$ cat config.mk
export PLATFORM = ihp-sg13g2
export DESIGN_NAME = uart_tx_arbiter
export DESIGN_NICKNAME = d
export VERILOG_FILES = /design/src/rtl/uart_pkg.sv /design/src/rtl/rr_priority_pick.sv /design/src/rtl/uart_tx_arbiter.sv
export SDC_FILE = /design/constraint.sdc
export NUM_CORES = 1
export LEC_CHECK = 0
export BUFFER_PORTS_ARGS = -buffer_cell sg13g2_buf_2
export CORE_UTILIZATION = 54
export CTS_BUF_LIST = sg13g2_buf_4
export DETAILED_ROUTE_END_ITERATION = 16
export PLACE_DENSITY = 0.89
export SYNTH_ARGS = -nofsm -noshare
export SYNTH_HDL_FRONTEND = slang
export SYNTH_HIERARCHICAL = 1
export SYNTH_SLANG_ARGS = --single-unit
$ cat constraint.sdc
create_clock -name clk -period 3.86 [get_ports clk]
set_input_delay 0.193 -clock clk [delete_from_list [all_inputs] [get_ports clk]]
set_output_delay 0.193 -clock clk [all_outputs]
set_load 0.02 [all_outputs]
$ cat src/rtl/uart_pkg.sv
//==============================================================================
// Module      : uart_pkg
// Description : Shared types and constants for the UART transmit arbiter.
// Revision    : 1.0 - initial release
//==============================================================================
`default_nettype none

package uart_pkg;

    localparam logic [1:0] C_ST_IDLE      = 2'd0;
    localparam logic [1:0] C_ST_LAUNCH    = 2'd1;
    localparam logic [1:0] C_ST_WAIT_BUSY = 2'd2;
    localparam logic [1:0] C_ST_WAIT_DONE = 2'd3;

    typedef enum logic [1:0] {
        ST_IDLE      = C_ST_IDLE,
        ST_LAUNCH    = C_ST_LAUNCH,
        ST_WAIT_BUSY = C_ST_WAIT_BUSY,
        ST_WAIT_DONE = C_ST_WAIT_DONE
    } arb_state_t;

    // Start, parity and stop bits wrap every data byte.
    localparam int C_FRAME_OVERHEAD    = 3;
    localparam int C_DEFAULT_DATA_BITS = 8;
    localparam int FRAME_BITS          = C_DEFAULT_DATA_BITS + C_FRAME_OVERHEAD;

    function automatic int frame_bits(input int data_bits);
        return data_bits + C_FRAME_OVERHEAD;
    endfunction

    // Low bit of client's byte within the packed req_data bus.
    function automatic int slice_lo(input int client, input int data_bits);
        return client * data_bits;
    endfunction

endpackage

`default_nettype wire

$ cat src/rtl/rr_priority_pick.sv
//==============================================================================
// Module      : rr_priority_pick
// Description : Combinational round-robin pick; first set request after last_grant.
// Revision    : 1.0 - initial release
//==============================================================================
`default_nettype none

module rr_priority_pick #(
    parameter int NUM_REQ = 4
) (
    input  logic [NUM_REQ-1:0]         req,
    input  logic [$clog2(NUM_REQ)-1:0] last_grant,
    output logic                       valid,
    output logic [$clog2(NUM_REQ)-1:0] grant_idx
);

    localparam int ID_W = $clog2(NUM_REQ);

    int w_idx;

    // Walk offsets from farthest to nearest so the nearest set bit wins.
    always_comb begin
        valid     = 1'b0;
        grant_idx = '0;
        w_idx     = 0;
        for (int off = NUM_REQ; off >= 1; off--) begin
            w_idx = int'(last_grant) + off;
            if (w_idx >= NUM_REQ) begin
                w_idx = w_idx - NUM_REQ;
            end
            if (req[w_idx]) begin
                valid     = 1'b1;
                grant_idx = ID_W'(w_idx);
            end
        end
    end

endmodule

`default_nettype wire

$ cat src/rtl/uart_tx_arbiter.sv
//==============================================================================
// Module      : uart_tx_arbiter
// Description : Round-robin sharing of one uart_Tx between NUM_REQ byte clients.
// Revision    : 1.0 - initial release
//==============================================================================
`default_nettype none

module uart_tx_arbiter
    import uart_pkg::*;
#(
    parameter int NUM_REQ   = 4,
    parameter int DATA_BITS = 8,
    parameter int TIMEOUT   = 4
) (
    input  logic                           clk,
    input  logic                           reset,
    input  logic [NUM_REQ-1:0]             req,
    input  logic [NUM_REQ*DATA_BITS-1:0]   req_data,
    output logic [NUM_REQ-1:0]             ack,
    output logic                           tx_transmit,
    output logic [DATA_BITS-1:0]           tx_data,
    input  logic                           tx_busy,
    output logic [$clog2(NUM_REQ)-1:0]     active_id,
    output logic                           frame_done,
    output logic                           tx_err
);

    localparam int ID_W  = $clog2(NUM_REQ);
    localparam int CNT_W = $clog2(TIMEOUT + 1);

    arb_state_t       r_state;
    logic [ID_W-1:0]  r_last_grant;
    logic [CNT_W-1:0] r_cnt;

    logic             w_valid;
    logic [ID_W-1:0]  w_grant_idx;

    rr_priority_pick #(
        .NUM_REQ    (NUM_REQ)
    ) u_pick (
        .req        (req),
        .last_grant (r_last_grant),
        .valid      (w_valid),
        .grant_idx  (w_grant_idx)
    );

    // Pulse outputs default low each cycle; only the state that owns them raises them.
    always_ff @(posedge clk or posedge reset) begin
        if (reset) begin
            r_state      <= ST_IDLE;
            r_last_grant <= ID_W'(NUM_REQ - 1);
            r_cnt        <= '0;
            ack          <= '0;
            tx_transmit  <= 1'b0;
            tx_data      <= '0;
            active_id    <= '0;
            frame_done   <= 1'b0;
            tx_err       <= 1'b0;
        end else begin
            ack         <= '0;
            tx_transmit <= 1'b0;
            frame_done  <= 1'b0;
            tx_err      <= 1'b0;

            case (r_state)
                ST_IDLE: begin
                    if (w_valid && !tx_busy) begin
                        tx_data          <= req_data[slice_lo(int'(w_grant_idx), DATA_BITS) +: DATA_BITS];
                        active_id        <= w_grant_idx;
                        r_last_grant     <= w_grant_idx;
                        ack[w_grant_idx] <= 1'b1;
                        tx_transmit      <= 1'b1;
                        r_state          <= ST_LAUNCH;
                    end
                end

                ST_LAUNCH: begin
                    r_cnt   <= '0;
                    r_state <= ST_WAIT_BUSY;
                end

                // A transmitter that never goes busy must not wedge the arbiter.
                ST_WAIT_BUSY: begin
                    if (tx_busy) begin
                        r_state <= ST_WAIT_DONE;
                    end else if (r_cnt == CNT_W'(TIMEOUT - 1)) begin
                        tx_err  <= 1'b1;
                        r_state <= ST_IDLE;
                    end else begin
                        r_cnt <= r_cnt + 1'b1;
                    end
                end

                ST_WAIT_DONE: begin
                    if (!tx_busy) begin
                        frame_done <= 1'b1;
                        r_state    <= ST_IDLE;
                    end
                end

                default: begin
                    r_state <= ST_IDLE;
                end
            endcase
        end
    end

endmodule

`default_nettype wire

$ cat ihp-sg13g2_excerpts/config.mk
# Some lines of ihp-sg13g2/config.mk
# A value set with ?= is a default, which the design's own settings replace.
export DONT_USE_CELLS += \
sg13g2_lgcp_1 \
sg13g2_sighold \
sg13g2_slgcp_1 \
sg13g2_dfrbp_2
export CORE_MARGIN ?= 17.5
export PLACE_DENSITY ?= 0.65
export MIN_ROUTING_LAYER    ?= Metal2
export MAX_ROUTING_LAYER    ?= Metal5
$ cat ihp-sg13g2_excerpts/tech.lef
# Some lines of ihp-sg13g2/lef/sg13g2_tech.lef
LAYER Metal1
  TYPE ROUTING ;
  DIRECTION HORIZONTAL ;
  PITCH 0.42 ;
  WIDTH 0.16 ;
END Metal1
LAYER Metal2
  TYPE ROUTING ;
  DIRECTION VERTICAL ;
  PITCH 0.48 ;
  WIDTH 0.20 ;
END Metal2
LAYER Metal3
  TYPE ROUTING ;
  DIRECTION HORIZONTAL ;
  PITCH 0.42 ;
  WIDTH 0.20 ;
END Metal3
LAYER Metal4
  TYPE ROUTING ;
  DIRECTION VERTICAL ;
  PITCH 0.48 ;
  WIDTH 0.20 ;
END Metal4
LAYER Metal5
  TYPE ROUTING ;
  DIRECTION HORIZONTAL ;
  PITCH 0.42 ;
  WIDTH 0.20 ;
END Metal5
# Some lines of ihp-sg13g2/lef/sg13g2_stdcell.lef
SITE CoreSite
  CLASS CORE ;
  SIZE 0.48 BY 3.78 ;
END CoreSite
$ cat ihp-sg13g2_excerpts/setRC.tcl
# Some lines of ihp-sg13g2/setRC.tcl
# kohm/um and pF/um, for estimates until the routed wires are extracted.
set_layer_rc -layer Metal2 -resistance 2.53519E-03 -capacitance 1.69121E-04
set_layer_rc -layer Metal3 -resistance 1.54329E-03 -capacitance 1.82832E-04
set_layer_rc -layer Metal4 -resistance 6.31424E-04 -capacitance 1.66454E-04
set_layer_rc -layer Metal5 -resistance 6.84051E-04 -capacitance 8.57431E-05
set_wire_rc -signal -resistance 2.07259E-03 -capacitance 1.73072E-04
set_wire_rc -clock -resistance 2.48603E-03 -capacitance 1.44812E-04
$ cat ihp-sg13g2_excerpts/cells.lib
/* An excerpt, not the whole library; the values are those that the flow read. It holds, for a
   selection of cell families, the type with the most instances after synthesis of run 1. It also
   covers part of the worst setup path after layout of run 1. Delay tables are given for some arcs
   of that path, cut to the rows and columns near its slews and loads. Further tables are examples,
   with their first few index points only. Other cells, attributes and tables are omitted. */
/* ihp-sg13g2/lib/sg13g2_stdcell_typ_1p20V_25C.lib */
library (sg13g2_stdcell_typ_1p20V_25C) {
  delay_model : table_lookup;
  capacitive_load_unit (1,pf);
  leakage_power_unit : "1pW";
  time_unit : "1ns";
  voltage_unit : "1V";
  nom_temperature : 25;
  nom_voltage : 1.2;
  operating_conditions (sg13g2_stdcell_typ_1p20V_25C) {
    process : 1;
    temperature : 25;
    voltage : 1.2;
  }
  power_lut_template (POWER_7x7ds1) {
    variable_1 : input_transition_time;
    variable_2 : total_output_net_capacitance;
  }
  lu_table_template (TIMING_DELAY_7x7ds1) {
    variable_1 : input_net_transition;
    variable_2 : total_output_net_capacitance;
  }
  power_lut_template (passive_POWER_7x1ds1) {
    variable_1 : input_transition_time;
  }
  cell (sg13g2_a21oi_1) {
    area : 9.072;
    pin (Y) {
      direction : "output";
      function : "!((A1*A2)+B1)";
      timing () {
        related_pin : "A2";
        timing_sense : negative_unate;
        timing_type : combinational;
        cell_rise (TIMING_DELAY_7x7ds1) {
          index_1 ("0.0186, 0.0966");
          index_2 ("0.001, 0.0234");
          values ( \
            "0.0549455, 0.186451", \
            "0.0831245, 0.219637" \
          );
        }
      }
    }
    pin (A1) {
      direction : "input";
      capacitance : 0.00301392;
      rise_capacitance : 0.00298592;
      fall_capacitance : 0.00304192;
    }
    pin (A2) {
      direction : "input";
      capacitance : 0.00304949;
      rise_capacitance : 0.00309582;
      fall_capacitance : 0.00300316;
    }
    pin (B1) {
      direction : "input";
      capacitance : 0.00287829;
      rise_capacitance : 0.0029488;
      fall_capacitance : 0.00280779;
    }
  }
  cell (sg13g2_buf_1) {
    area : 7.2576;
    pin (X) {
      direction : "output";
      function : "A";
      timing () {
        related_pin : "A";
        timing_sense : positive_unate;
        timing_type : combinational;
        cell_rise (TIMING_DELAY_7x7ds1) {
          index_1 ("0.3294, 0.6408");
          index_2 ("0.039, 0.0648, 0.108");
          values ( \
            "0.246186, 0.317797, 0.437829", \
            "0.292117, 0.363637, 0.483223" \
          );
        }
      }
    }
    pin (A) {
      direction : "input";
      capacitance : 0.00226339;
      rise_capacitance : 0.00229273;
      fall_capacitance : 0.00223405;
    }
  }
  cell (sg13g2_dfrbpq_1) {
    area : 48.9888;
    cell_leakage_power : 510.516;
    pin (Q) {
      direction : "output";
      function : "IQ";
    }
    pin (CLK) {
      direction : "input";
      capacitance : 0.00276968;
      rise_capacitance : 0.00296935;
      fall_capacitance : 0.00253673;
      internal_power () {
        rise_power (passive_POWER_7x1ds1) {
          index_1 ("0.0186, 0.0966, 0.174");
          values ( \
            "0.0110468, 0.0106605, 0.0106869" \
          );
        }
      }
    }
    pin (D) {
      direction : "input";
      capacitance : 0.00141962;
      rise_capacitance : 0.00140953;
      fall_capacitance : 0.00142972;
    }
    pin (RESET_B) {
      direction : "input";
      capacitance : 0.00508666;
      rise_capacitance : 0.00509659;
      fall_capacitance : 0.00507838;
    }
    ff (IQ,IQN) {
      clear : "RESET_B'";
      clocked_on : "CLK";
      next_state : "D";
    }
  }
  cell (sg13g2_inv_1) {
    area : 5.4432;
    cell_leakage_power : 63.0032;
    pin (Y) {
      direction : "output";
      function : "!(A)";
      timing () {
        related_pin : "A";
        timing_sense : negative_unate;
        timing_type : combinational;
        cell_fall (TIMING_DELAY_7x7ds1) {
          index_1 ("0.0186, 0.0966, 0.174");
          index_2 ("0.001, 0.0234");
          values ( \
            "0.0198838, 0.0721482", \
            "0.0396842, 0.11785", \
            "0.0504068, 0.151895" \
          );
        }
      }
    }
    pin (A) {
      direction : "input";
      capacitance : 0.00286745;
      rise_capacitance : 0.0029192;
      fall_capacitance : 0.00281571;
    }
  }
  cell (sg13g2_mux2_1) {
    area : 18.144;
    cell_leakage_power : 246.339;
    pin (X) {
      direction : "output";
      function : "(!S*A0)+(S*A1)";
      timing () {
        related_pin : "A1";
        timing_sense : positive_unate;
        timing_type : combinational;
        cell_fall (TIMING_DELAY_7x7ds1) {
          index_1 ("0.0186, 0.0966, 0.174");
          index_2 ("0.001, 0.0234, 0.039");
          values ( \
            "0.0969935, 0.171768, 0.209285", \
            "0.128675, 0.204437, 0.242149", \
            "0.152699, 0.230586, 0.268573" \
          );
        }
      }
      internal_power () {
        related_pin : "S";
        rise_power (POWER_7x7ds1) {
          index_1 ("0.0186, 0.0966");
          index_2 ("0.001, 0.0234");
          values ( \
            "0.00907677, 0.00945737", \
            "0.00898543, 0.00934673" \
          );
        }
      }
    }
    pin (A0) {
      direction : "input";
      capacitance : 0.00278055;
      rise_capacitance : 0.00282301;
      fall_capacitance : 0.00273808;
    }
    pin (A1) {
      direction : "input";
      capacitance : 0.00288461;
      rise_capacitance : 0.0029269;
      fall_capacitance : 0.00284232;
    }
    pin (S) {
      direction : "input";
      capacitance : 0.00505031;
      rise_capacitance : 0.00509659;
      fall_capacitance : 0.00500403;
    }
  }
}
# Use of the excerpt's cells after synthesis of run 1
[synth_cells_by_type] cell="dfrbpq_1" count=24 area_um2=1175.7
[synth_cells_by_type] cell="mux2_1" count=13 area_um2=235.9
[synth_cells_by_type] cell="inv_1" count=9 area_um2=49.0
[synth_cells_by_type] cell="a21oi_1" count=8 area_um2=72.6
[synth_cells_by_type] cell="other types (21)" count=44 area_um2=669.5
[synth_cells_by_type] cell="total" count=98 area_um2=2202.6

# Worst setup path after layout of run 1, arc by arc
# With extracted wires. A load is pins plus wire; the timer also models wire resistance, so a delay can differ from the table's value at that load.
[layout_launch] path_type="reg2reg" launch_clock_arrival_ns=0.1854
[layout_path_arcs] cell="dfrbpq_1" pins="CLK -> Q" edge_in_out="rise -> rise" input_wire_delay_ns=0.0000 in_slew_ns=0.0472 load_pF=0.0084 arc_delay_ns=0.1918
[layout_path_arcs] cell="inv_1" pins="A -> Y" edge_in_out="rise -> fall" input_wire_delay_ns=0.0001 in_slew_ns=0.0442 load_pF=0.0212 arc_delay_ns=0.0809
[layout_path_arcs] cell="a21oi_1" pins="A2 -> Y" edge_in_out="fall -> rise" input_wire_delay_ns=0.0001 in_slew_ns=0.0753 load_pF=0.0036 arc_delay_ns=0.0913
[layout_path_arcs] cell="a21oi_1" pins="B1 -> Y" edge_in_out="rise -> fall" input_wire_delay_ns=0.0000 in_slew_ns=0.0603 load_pF=0.0038 arc_delay_ns=0.0421
[layout_path_arcs] cell="a21oi_1" pins="A1 -> Y" edge_in_out="fall -> rise" input_wire_delay_ns=0.0000 in_slew_ns=0.0546 load_pF=0.0406 arc_delay_ns=0.2928
[layout_path_arcs] cell="buf_1" pins="A -> X" edge_in_out="rise -> rise" input_wire_delay_ns=0.0004 in_slew_ns=0.3516 load_pF=0.0615 arc_delay_ns=0.3113
[layout_path_arcs] cell="mux4_1" pins="S0 -> X" edge_in_out="rise -> fall" input_wire_delay_ns=0.0010 in_slew_ns=0.2551 load_pF=0.0077 arc_delay_ns=0.3033
[layout_path_arcs] cell="mux2_1" pins="A1 -> X" edge_in_out="fall -> fall" input_wire_delay_ns=0.0001 in_slew_ns=0.0550 load_pF=0.0018 arc_delay_ns=0.1144
[layout_path_end] t_arrival_ns=1.6151 required_time_ns=3.9278 setup_slack_ns=2.3127

==> impl_metrics.json, run 1 <==
{
  "status": "finished, final reports clean",
  "critical_path.slowest_cell": "buf_1",
  "clkTransAtPathRegs_ns": 0.05,
  "crit_required_ns": 3.93,
  "path_class": "reg2reg",
  "die_w_um": 98.87,
  "synthesis.area_sq_um": 2203,
  "hold_buffers": 0,
  "io_buffers": 55,
  "grt_pass1_wl_um": 6890,
  "min_delay_worst_endpoint": "frame_done",
  "relSlewSlack_pct": 84.61,
  "post-cts-setup-buffers": 0,
  "dieHeight_um": 98.87,
  "fmax_mhz": 646.3,
  "grt_pass1_vias": 999,
  "path_delay_family": "compound AO/OA/AOI/OAI gates",
  "netlist_instances": 98,
  "cts.sinks": 24,
  "core.rowCount": 16,
  "period_share_pct": 40.08,
  "dpl_worst_slack_ns": 2.246,
  "setup_slack_ns": 2.313,
  "hold_class": "in2reg",
  "p_leak_nw": 88.56,
  "rsz0062_at_grt": "false",
  "track_usage_pct": 6.694,
  "h-tree-depth": 2,
  "core_area_sq_um": 3832,
  "finalSetupViolations": 0,
  "regArea_sq_um": 1176,
  "dr.pass1.iters": 4,
  "gp_congestion": 0.5835,
  "tns_ns": 0,
  "hold_path_depth": 2,
  "ctsRootBufferMaster": "buf_4",
  "clk_latency_ns": 0.19,
  "synth_top_cell_area_share_pct": 53.38,
  "worstMarginPinSlew_ns": 0.3859,
  "drive_gt1_share_pct": 39.38,
  "arrival_ns": 1.62,
  "cts_buffer_depth": 2,
  "syn_area_per_cell_sq_um": 22.48,
  "yosysSeqAreaShare_pct": 53.38,
  "regToRegSetupSlack_ns": 2.31,
  "cts_resized": 0,
  "reg2reg_depth": 7,
  "finalMaxSlewViolations": 0,
  "multiInputGateArea_sq_um": 903.6,
  "grt_max_degree": 9,
  "crit_chain": "inv_1, a21oi_1, a21oi_1, a21oi_1, buf_1, mux4_1, mux2_1",
  "drv_fanout": 0,
  "cts_made_buffers": 5,
  "io_pins": 56,
  "skew_ns": 0.005964,
  "grt_overflow_total": 0,
  "yosysTopAreaCell": "dfrbpq_1",
  "fin_cells": 160,
  "worstReg2RegStart": "r_last_grant[1]",
  "dieArea_sq_um": 9774,
  "vias": 954,
  "path_max_fanout": 8,
  "dp.cells": 155,
  "synth_nets": 137,
  "diodes": 0,
  "avgRoutedWirePerCell_um": 28.72,
  "rr_endpoint": "tx_data[1]",
  "cpMostUsedCell": "a21oi_1",
  "drcViolationCount": 0,
  "layout_commonest_cell": "buf_2",
  "cp-end-kind": "flip-flop",
  "hp-start": "tx_busy",
  "cts_tree": "built",
  "final_cell_mix": "55 x buf_2, 24 x dfrbpq_1, 13 x mux2_1",
  "yosysUniqueCellTypes": 25,
  "initial_core_util_pct": 57.48,
  "worst-path-buf-inv": 2,
  "synth-seq-cells": 24,
  "hold_violations": 0,
  "detail-route-antenna-nets": 0,
  "via_per_inst": 5.963,
  "synth.top_cells.by_area": "dfrbpq_1 53%, mux4_1 14%, mux2_1 11%",
  "fillers": 160,
  "yosys_warnings": 4,
  "drv_cap": 0,
  "hpwlAfterDp_um": 4010,
  "nets": 201,
  "area_growth_syn_to_layout_pct": 25.37,
  "startpoint_type": "flip-flop",
  "slowest_delay_ns": 0.31,
  "nWellTaps": 0,
  "powerDensity_nw_per_um2": 339.2,
  "crit_cells": 7,
  "drt-total-wl_um": 4595,
  "ir_drop_uv": 1111,
  "antenna_found_initial": 0,
  "drtIter0Drc": 64,
  "final.min_clock_period_ns": 1.547
}
worst max path at each step:
stage,start,end,slack (ns)
floorplan,r_last_grant[1],tx_data[2],2.59
global placement,req[3],tx_data[7],2.37
detailed placement,req[3],tx_data[4],2.25
CTS,r_last_grant[1],tx_data[4],2.29
global route,r_last_grant[1],tx_data[4],2.13
finish,r_last_grant[1],tx_data[1],2.31
cell families after synthesis:
| logic type | synth area share, % |
|---|---|
| compound gates | 5.847 |
| buf+inv | 5.601 |
| simple gates | 10.63 |
| flops | 53.38 |
| mux | 24.55 |
power breakdown:
part	total, mW	switching [mW]	internal [mW]
Sequential	0.500	0.0358	0.464
Clock	0.0972	0.0494	0.0477
Combinational	0.339	0.158	0.182
worst register-to-register path, stage delays in order, from the launching register on:
cell and delay (ns):
dfrbpq_1 0.19, inv_1 0.08, a21oi_1 0.09, a21oi_1 0.04
a21oi_1 0.29, buf_1 0.31, mux4_1 0.30, mux2_1 0.11
layout make-up:
type                    instances  share of cell area (%)
multi-input cells              59                   32.72
inverters                      11                   2.431
flip-flops and latches         24                   42.58
repair buffers                 61                   19.65
clock buffers                   5                   2.628
state kept, by name, summed over array words and instances (netlist names):
signal / count
tx_transmit: 1
tx_data: 8
frame_done: 1
r_cnt: 3
r_state: 2
active_id: 2
ack: 4
r_last_grant: 2
tx_err: 1
through the flow:
stage                     utilization, %  power (mW)  instance area [sq um]  hold WS (ns)
after floorplan                        -      0.7480                   2203        0.2477
after global placement             70.17      0.8261                   2689        0.2683
after detailed placement           70.17      0.8471                   2689        0.2691
after CTS                          72.06      0.9415                   2762        0.1773
after global routing               72.06      0.9860                   2762        0.1709
final                              72.06      0.9367                   2762        0.1831
layer usage:
layer | up-vias | routed length [um] | track usage, %
Metal2 | 423 | 2734 | 19.15
Metal4 | 0 | 147 | 0
Metal3 | 28 | 1713 | 8.969
Metal1 | 503 | - | -
Metal5 | - | 0 | 0
synth_stat cells:
master	count
dfrbpq_1	24
mux2_1	13
inv_1	9
a21oi_1	8
mux4_1	8
nor3_1	7
nand2_1	3
nor2_1	3
nor2b_1	3
buf_2	2
nand2b_1	2
nand3b_1	2
o21ai_1	2
a21o_1	1
a221oi_1	1
a22oi_1	1
and3_1	1
buf_4	1
buf_8	1
inv_2	1
inv_4	1
nand3_1	1
nor2_2	1
or2_1	1
or4_1	1
(Power assumes the default switching activity.)
==> inputs of run 2 (changes only) <==
CORE_UTILIZATION = 50   (was 54)
PLACE_DENSITY = 0.83   (was 0.89)
clock period = 1.5 ns   (was 3.86 ns; I/O delays follow)
==> run 2 against run 1 <==
Against the previous run: sequential power rose to 2.6 times the previous value; clock power increased to 2.6 times the previous value; hold slack got worse by 0.13 ns; fmax rose by 15%; count of clock-buffer cells in the layout unchanged; utilization shrank 6.2 points; critical path type unchanged; largest power group unchanged; highest routed layer unchanged.
==> impl_metrics.json, run 2 (synthesized netlist as in run 1, its figures left out) <==
{
  "nets": 204,
  "initial_core_util_pct": 52.13,
  "grt_overflow_total": 0,
  "total_power_mw": 2.413,
  "drt-total-wl_um": 4453,
  "hp-start": "tx_busy",
  "detail-route-antenna-nets": 0,
  "dieHeight_um": 101.4,
  "via_per_inst": 6.018,
  "hold_buffers": 0,
  "largest_register_ffs": 8,
  "grt_max_degree": 9,
  "reg2reg_depth": 7,
  "rsz0062_at_grt": "false",
  "hold_class": "in2reg",
  "hpwlAfterDp_um": 3800,
  "clk_latency_ns": 0.19,
  "fmax_mhz": 744.9,
  "worstMarginPinSlew_ns": 0.2440,
  "hold_path_depth": 2,
  "post-cts-setup-buffers": 0,
  "io_pins": 56,
  "skew_ns": 0.004574,
  "regMostFlops": "tx_data",
  "multiInputGateArea_sq_um": 903.6,
  "p_leak_nw": 109.5,
  "period_share_pct": 89.50,
  "grt_pass1_wl_um": 7113,
  "path_class": "reg2reg",
  "cts_resized": 0,
  "startpoint_type": "flip-flop",
  "finalSetupViolations": 0,
  "status": "finished, final reports clean",
  "top_regs": "tx_data x8, ack x4, r_cnt x3",
  "h-tree-depth": 2,
  "layout_commonest_cell": "buf_2",
  "worstReg2RegStart": "r_last_grant[1]",
  "fillers": 203,
  "drcViolationCount": 0,
  "antenna_found_initial": 0,
  "cp-end-kind": "flip-flop",
  "core.rowCount": 17,
  "track_usage_pct": 6.333,
  "drv_cap": 0,
  "crit_required_ns": 1.58,
  "gp_congestion": 0.5608,
  "path_max_fanout": 8,
  "min_delay_worst_endpoint": "frame_done",
  "dieArea_sq_um": 10280,
  "regToRegSetupSlack_ns": 0.16,
  "regArea_sq_um": 1176,
  "relSlewSlack_pct": 90.27,
  "cts.sinks": 24,
  "ir_drop_uv": 4155,
  "cts_made_buffers": 5,
  "area_growth_syn_to_layout_pct": 26.44,
  "core_area_sq_um": 4226,
  "clkTransAtPathRegs_ns": 0.04,
  "avgRoutedWirePerCell_um": 27.32,
  "die_w_um": 101.4,
  "drv_fanout": 0,
  "hold_violations": 0,
  "ctsRootBufferMaster": "buf_4",
  "powerDensity_nw_per_um2": 866.4,
  "tns_ns": 0,
  "grt_pass1_vias": 1042,
  "rr_endpoint": "tx_data[2]",
  "nWellTaps": 0,
  "dr.pass1.iters": 4,
  "final.min_clock_period_ns": 1.343,
  "io_buffers": 55,
  "vias": 981,
  "cts_buffer_depth": 2,
  "arrival_ns": 1.42,
  "drtIter0Drc": 62,
  "finalMaxSlewViolations": 0,
  "diodes": 0,
  "final_cell_mix": "56 x buf_2, 24 x dfrbpq_1, 13 x mux2_1",
  "drive_gt1_share_pct": 39.26,
  "cts_tree": "built"
}
[run 2: changes by cell type in the layout (fill, tap and decap cells not counted)]
cell | previous run | this run
buf_1 | 6 | 8
buf_2 | 55 | 56
[run 2: area by class of cell]
cell class	instances	share of cell area, %
Clock buffer	5	2.606
Inverter	11	2.410
Multi-Input combinational cell	59	32.44
Sequential cell	24	42.22
Timing Repair Buffer	64	20.33
[run 2: how the worst max path moves through the flow]
stage / startpoint / endpoint
final: r_last_grant[1] / tx_data[2]
after global routing: r_last_grant[1] / tx_data[2]
after CTS: r_last_grant[1] / tx_data[2]
after detailed placement: r_last_grant[1] / tx_data[2]
after global placement: r_last_grant[1] / tx_data[2]
after floorplan: r_last_grant[1] / tx_data[2]
[run 2: per-stage QoR]
step	hold WS, ns	instances	util (%)	instance area (sq um)	setup WS (ns)
after floorplan	0.1297	98	-	2203	0.2348
after detailed placement	0.2461	158	64.19	2713	0.1800
final	0.05356	163	65.91	2785	0.1575
after CTS	0.04727	163	65.91	2785	0.1688
after global routing	0.05015	163	65.91	2785	0.02584
after global placement	0.2444	158	64.19	2713	0.2324
[run 2: where the power goes]
part | internal, mW | switching (mW) | total (mW)
registers | 1.20 | 0.0883 | 1.28
logic | 0.473 | 0.406 | 0.879
clock network | 0.123 | 0.127 | 0.250
total | 1.79 | 0.621 | 2.41
[run 2: worst max-delay path, stage by stage (launching register included)]
cell and delay, ns:
dfrbpq_1 0.18, inv_1 0.09, nand2b_1 0.10, a21oi_1 0.07, o21ai_1 0.22, buf_2 0.21
mux4_1 0.25, mux2_1 0.11
[run 2: metal layers]
metal	global-route usage, %	share of wire (%)	wire [um]
Metal4	0	2.6	115
Metal3	7.811	37	1652
Metal2	19.19	60	2685
Metal5	0	0	0
==> inputs of run 3 (changes only) <==
ABC_AREA = 1   (was not set)
CORE_UTILIZATION = 52   (was 50)
PLACE_DENSITY = 0.82   (was 0.83)
SLEW_MARGIN = 0   (was not set)
==> run 3 against run 2 <==
Against the previous run: flip-flop and latch count unchanged; fmax down 2.8%; synthesized cell count up 110%; sequential share of layout area down 6.5 points; synthesized area up 20%; largest power group is now combinational cells.
==> impl_metrics.json, run 3 <==
{
  "total_power_mw": 3.016,
  "top_usage_layer": "Metal2",
  "grt_util_metal4_pct": 0,
  "path_class": "reg2reg",
  "cts_buffer_depth": 2,
  "syn_area_per_cell_sq_um": 13.13,
  "cp-end-kind": "flip-flop",
  "arrival_ns": 1.45,
  "finalMaxSlewViolations": 0,
  "die_w_um": 106.2,
  "worstReg2RegStart": "r_last_grant[0]",
  "power_frac_seq_pct": 43.0,
  "synth.most_common_cell": "nand2_1",
  "dieHeight_um": 106.2,
  "fillers": 280,
  "yosysSeqAreaShare_pct": 44.57,
  "grt_overflow_total": 0,
  "rr_endpoint": "tx_data[3]",
  "p_sw_mw": 1.120,
  "finalSetupViolations": 0,
  "synth_top_cell_area_share_pct": 44.57,
  "drt-total-wl_um": 5190,
  "synthesis.area_sq_um": 2638,
  "drive_gt1_share_pct": 34.93,
  "core_area_sq_um": 4801,
  "relSlewSlack_pct": 90.87,
  "clkTransAtPathRegs_ns": 0.05,
  "synth_nets": 240,
  "final_cell_mix": "56 x buf_2, 51 x nand2_1, 35 x nor2_1",
  "dr.pass1.iters": 4,
  "path_max_fanout": 8,
  "hold_violations": 0,
  "yosys-top-cells-count": "51 x nand2_1, 35 x nor2_1, 24 x dfrbpq_1",
  "h-tree-depth": 2,
  "track_usage_pct": 6.687,
  "yosys_warnings": 4,
  "nets": 313,
  "regToRegSetupSlack_ns": 0.12,
  "drv_fanout": 0,
  "p_leak_nw": 107.2,
  "antenna_found_initial": 0,
  "final.min_clock_period_ns": 1.381,
  "avgRoutedWirePerCell_um": 19.08,
  "clk_latency_ns": 0.19,
  "powerDensity_nw_per_um2": 917.0,
  "ctsRootBufferMaster": "buf_4",
  "regMostFlops": "tx_data",
  "hold_path_depth": 2,
  "drcViolationCount": 0,
  "io_pins": 56,
  "gp_congestion": 0.5223,
  "initial_core_util_pct": 54.95,
  "grt_pass1_wl_um": 8424,
  "startpoint_type": "flip-flop",
  "hold_class": "in2reg",
  "period_share_pct": 92.10,
  "diodes": 0,
  "via_per_inst": 5.000,
  "worstMarginPinSlew_ns": 0.2290,
  "crit_required_ns": 1.57,
  "synth-seq-cells": 24,
  "power.share.clock_pct": 8.2,
  "area_growth_syn_to_layout_pct": 24.69,
  "vias": 1360,
  "hp-start": "tx_busy",
  "grt_max_degree": 9,
  "reg2reg_depth": 13,
  "layout_commonest_cell": "buf_2",
  "design_area_sq_um": 3290,
  "cts_tree": "built",
  "detail-route-antenna-nets": 0,
  "rsz0062_at_grt": "true",
  "drtIter0Drc": 62,
  "io_buffers": 55,
  "yosysTopAreaCell": "dfrbpq_1",
  "ir_drop_uv": 11980,
  "grt_use_metal3_pct": 9.693,
  "cts.sinks": 24,
  "fmax_mhz": 723.9,
  "netlist_instances": 201,
  "synth.top_cells.by_area": "dfrbpq_1 45%, nand2_1 14%, nor2_1 9.6%",
  "largest_register_ffs": 8,
  "synthFlopType": "dfrbpq_1",
  "top_regs": "tx_data x8, ack x4, r_cnt x3",
  "status": "finished, final reports clean",
  "placed_area_sq_um": 3157,
  "skew_ns": 0.004633,
  "grt_pass1_vias": 1441,
  "power.internal_mw": 1.897,
  "yosysUniqueCellTypes": 20,
  "swShare_pct": 37.12,
  "grt_use_metal2_pct": 18.09,
  "min_delay_worst_endpoint": "tx_err",
  "cts_made_buffers": 5,
  "hpwlAfterDp_um": 4330,
  "core.rowCount": 18,
  "p_comb_share_pct": 48.8,
  "nWellTaps": 0,
  "drv_cap": 0,
  "dieArea_sq_um": 11280
}
-- run 3: changes by cell type after synthesis, moves of 4 or more --
cell,before,now
nand3_1,1,13
mux2_1,13,0
nand2_2,0,13
mux4_1,8,0
nor2_2,1,7
nand2_1,3,51
inv_2,1,7
nor2_1,3,35
nor3_1,7,3
inv_1,9,20
o21ai_1,2,9
-- run 3: metal layers --
layer   up-vias  share of wire (%)  wire length, um
Metal5        -                  0                0
Metal2      581                 61             3163
Metal4        0               0.94               49
Metal3        6                 38             1977
Metal1      773                  -                -
-- run 3: metrics by stage --
step / setup TNS [ns] / setup WS, ns / hold WS [ns] / cells / utilization (%)
3_3_place_gp: 0 / 0.08419 / 0.2556 / 260 / 65.76
3_5_place_dp: 0 / 0.008524 / 0.2553 / 260 / 65.76
6_report: 0 / 0.1186 / 0.06501 / 272 / 68.52
2_1_floorplan: 0 / 0.2124 / 0.1337 / 201 / -
5_1_grt: -0.1851 / -0.04713 / 0.06548 / 272 / 68.52
4_1_cts: 0 / 0.03537 / 0.05875 / 268 / 67.72
-- run 3: layout make-up --
cell class / instances / area [sq um] / share of cell area (%)
flip-flops and latches: 24 / 1176 / 35.74
repair buffers: 68 / 618.7 / 18.81
multi-input cells: 145 / 1216 / 36.96
inverters: 30 / 206.8 / 6.288
clock buffers: 5 / 72.58 / 2.206
-- run 3: kinds of logic (layout without fill, tap and decap cells) --
| group | after synthesis | in the layout | share of synthesized area, % |
|---|---|---|---|
| AOI/OAI and AO/OA | 17 | 17 | 6.188 |
| xor gates and xnor gates | 2 | 2 | 1.100 |
| buffers and inverters | 32 | 103 | 9.354 |
| DFF | 24 | 24 | 44.57 |
| and+or+nand+nor | 126 | 126 | 38.79 |
-- run 3: worst max path at each step --
stage / endpoint / slack, ns / startpoint / cells after the start
6_report: tx_data[3] / 0.12 / r_last_grant[0] / 13
2_1_floorplan: tx_data[0] / 0.21 / r_last_grant[0] / 13
4_1_cts: tx_data[4] / 0.04 / r_last_grant[0] / 10
3_3_place_gp: tx_data[3] / 0.08 / r_last_grant[0] / 12
5_1_grt: tx_data[7] / -0.05 / r_last_grant[0] / 13
3_5_place_dp: tx_data[3] / 0.009 / r_last_grant[0] / 12
-- run 3: worst max-delay path, cell delays in order (launching register included) --
cell,delay [ns]
dfrbpq_1,0.20
inv_4,0.06
xnor2_1,0.13
buf_1,0.09
o21ai_1,0.09
nand2b_1,0.07
o21ai_1,0.04
buf_2,0.12
inv_1,0.05
nor2_2,0.16
nand2_1,0.08
nand3_1,0.08
nor2_1,0.05
nor2_1,0.05
-- run 3: timing repair --
action                                  in CTS  in global routing
hold buffers                                 0                  0
gates resized for setup                      0                  3
hold endpoints to repair                     0                  0
pin swaps                                    1                  5
setup buffers                                3                  4
endpoints found under the setup margin       1                  9
-- run 3: power by group through the flow --
stage | Combinational [mW] | Clock [mW] | Sequential (mW)
after global placement | 1.36 | 0 | 1.30
final | 1.47 | 0.247 | 1.30
after global routing | 1.66 | 0.278 | 1.33
after detailed placement | 1.39 | 0 | 1.30
after CTS | 1.42 | 0.253 | 1.30
after floorplan | 0.921 | 0 | 1.38
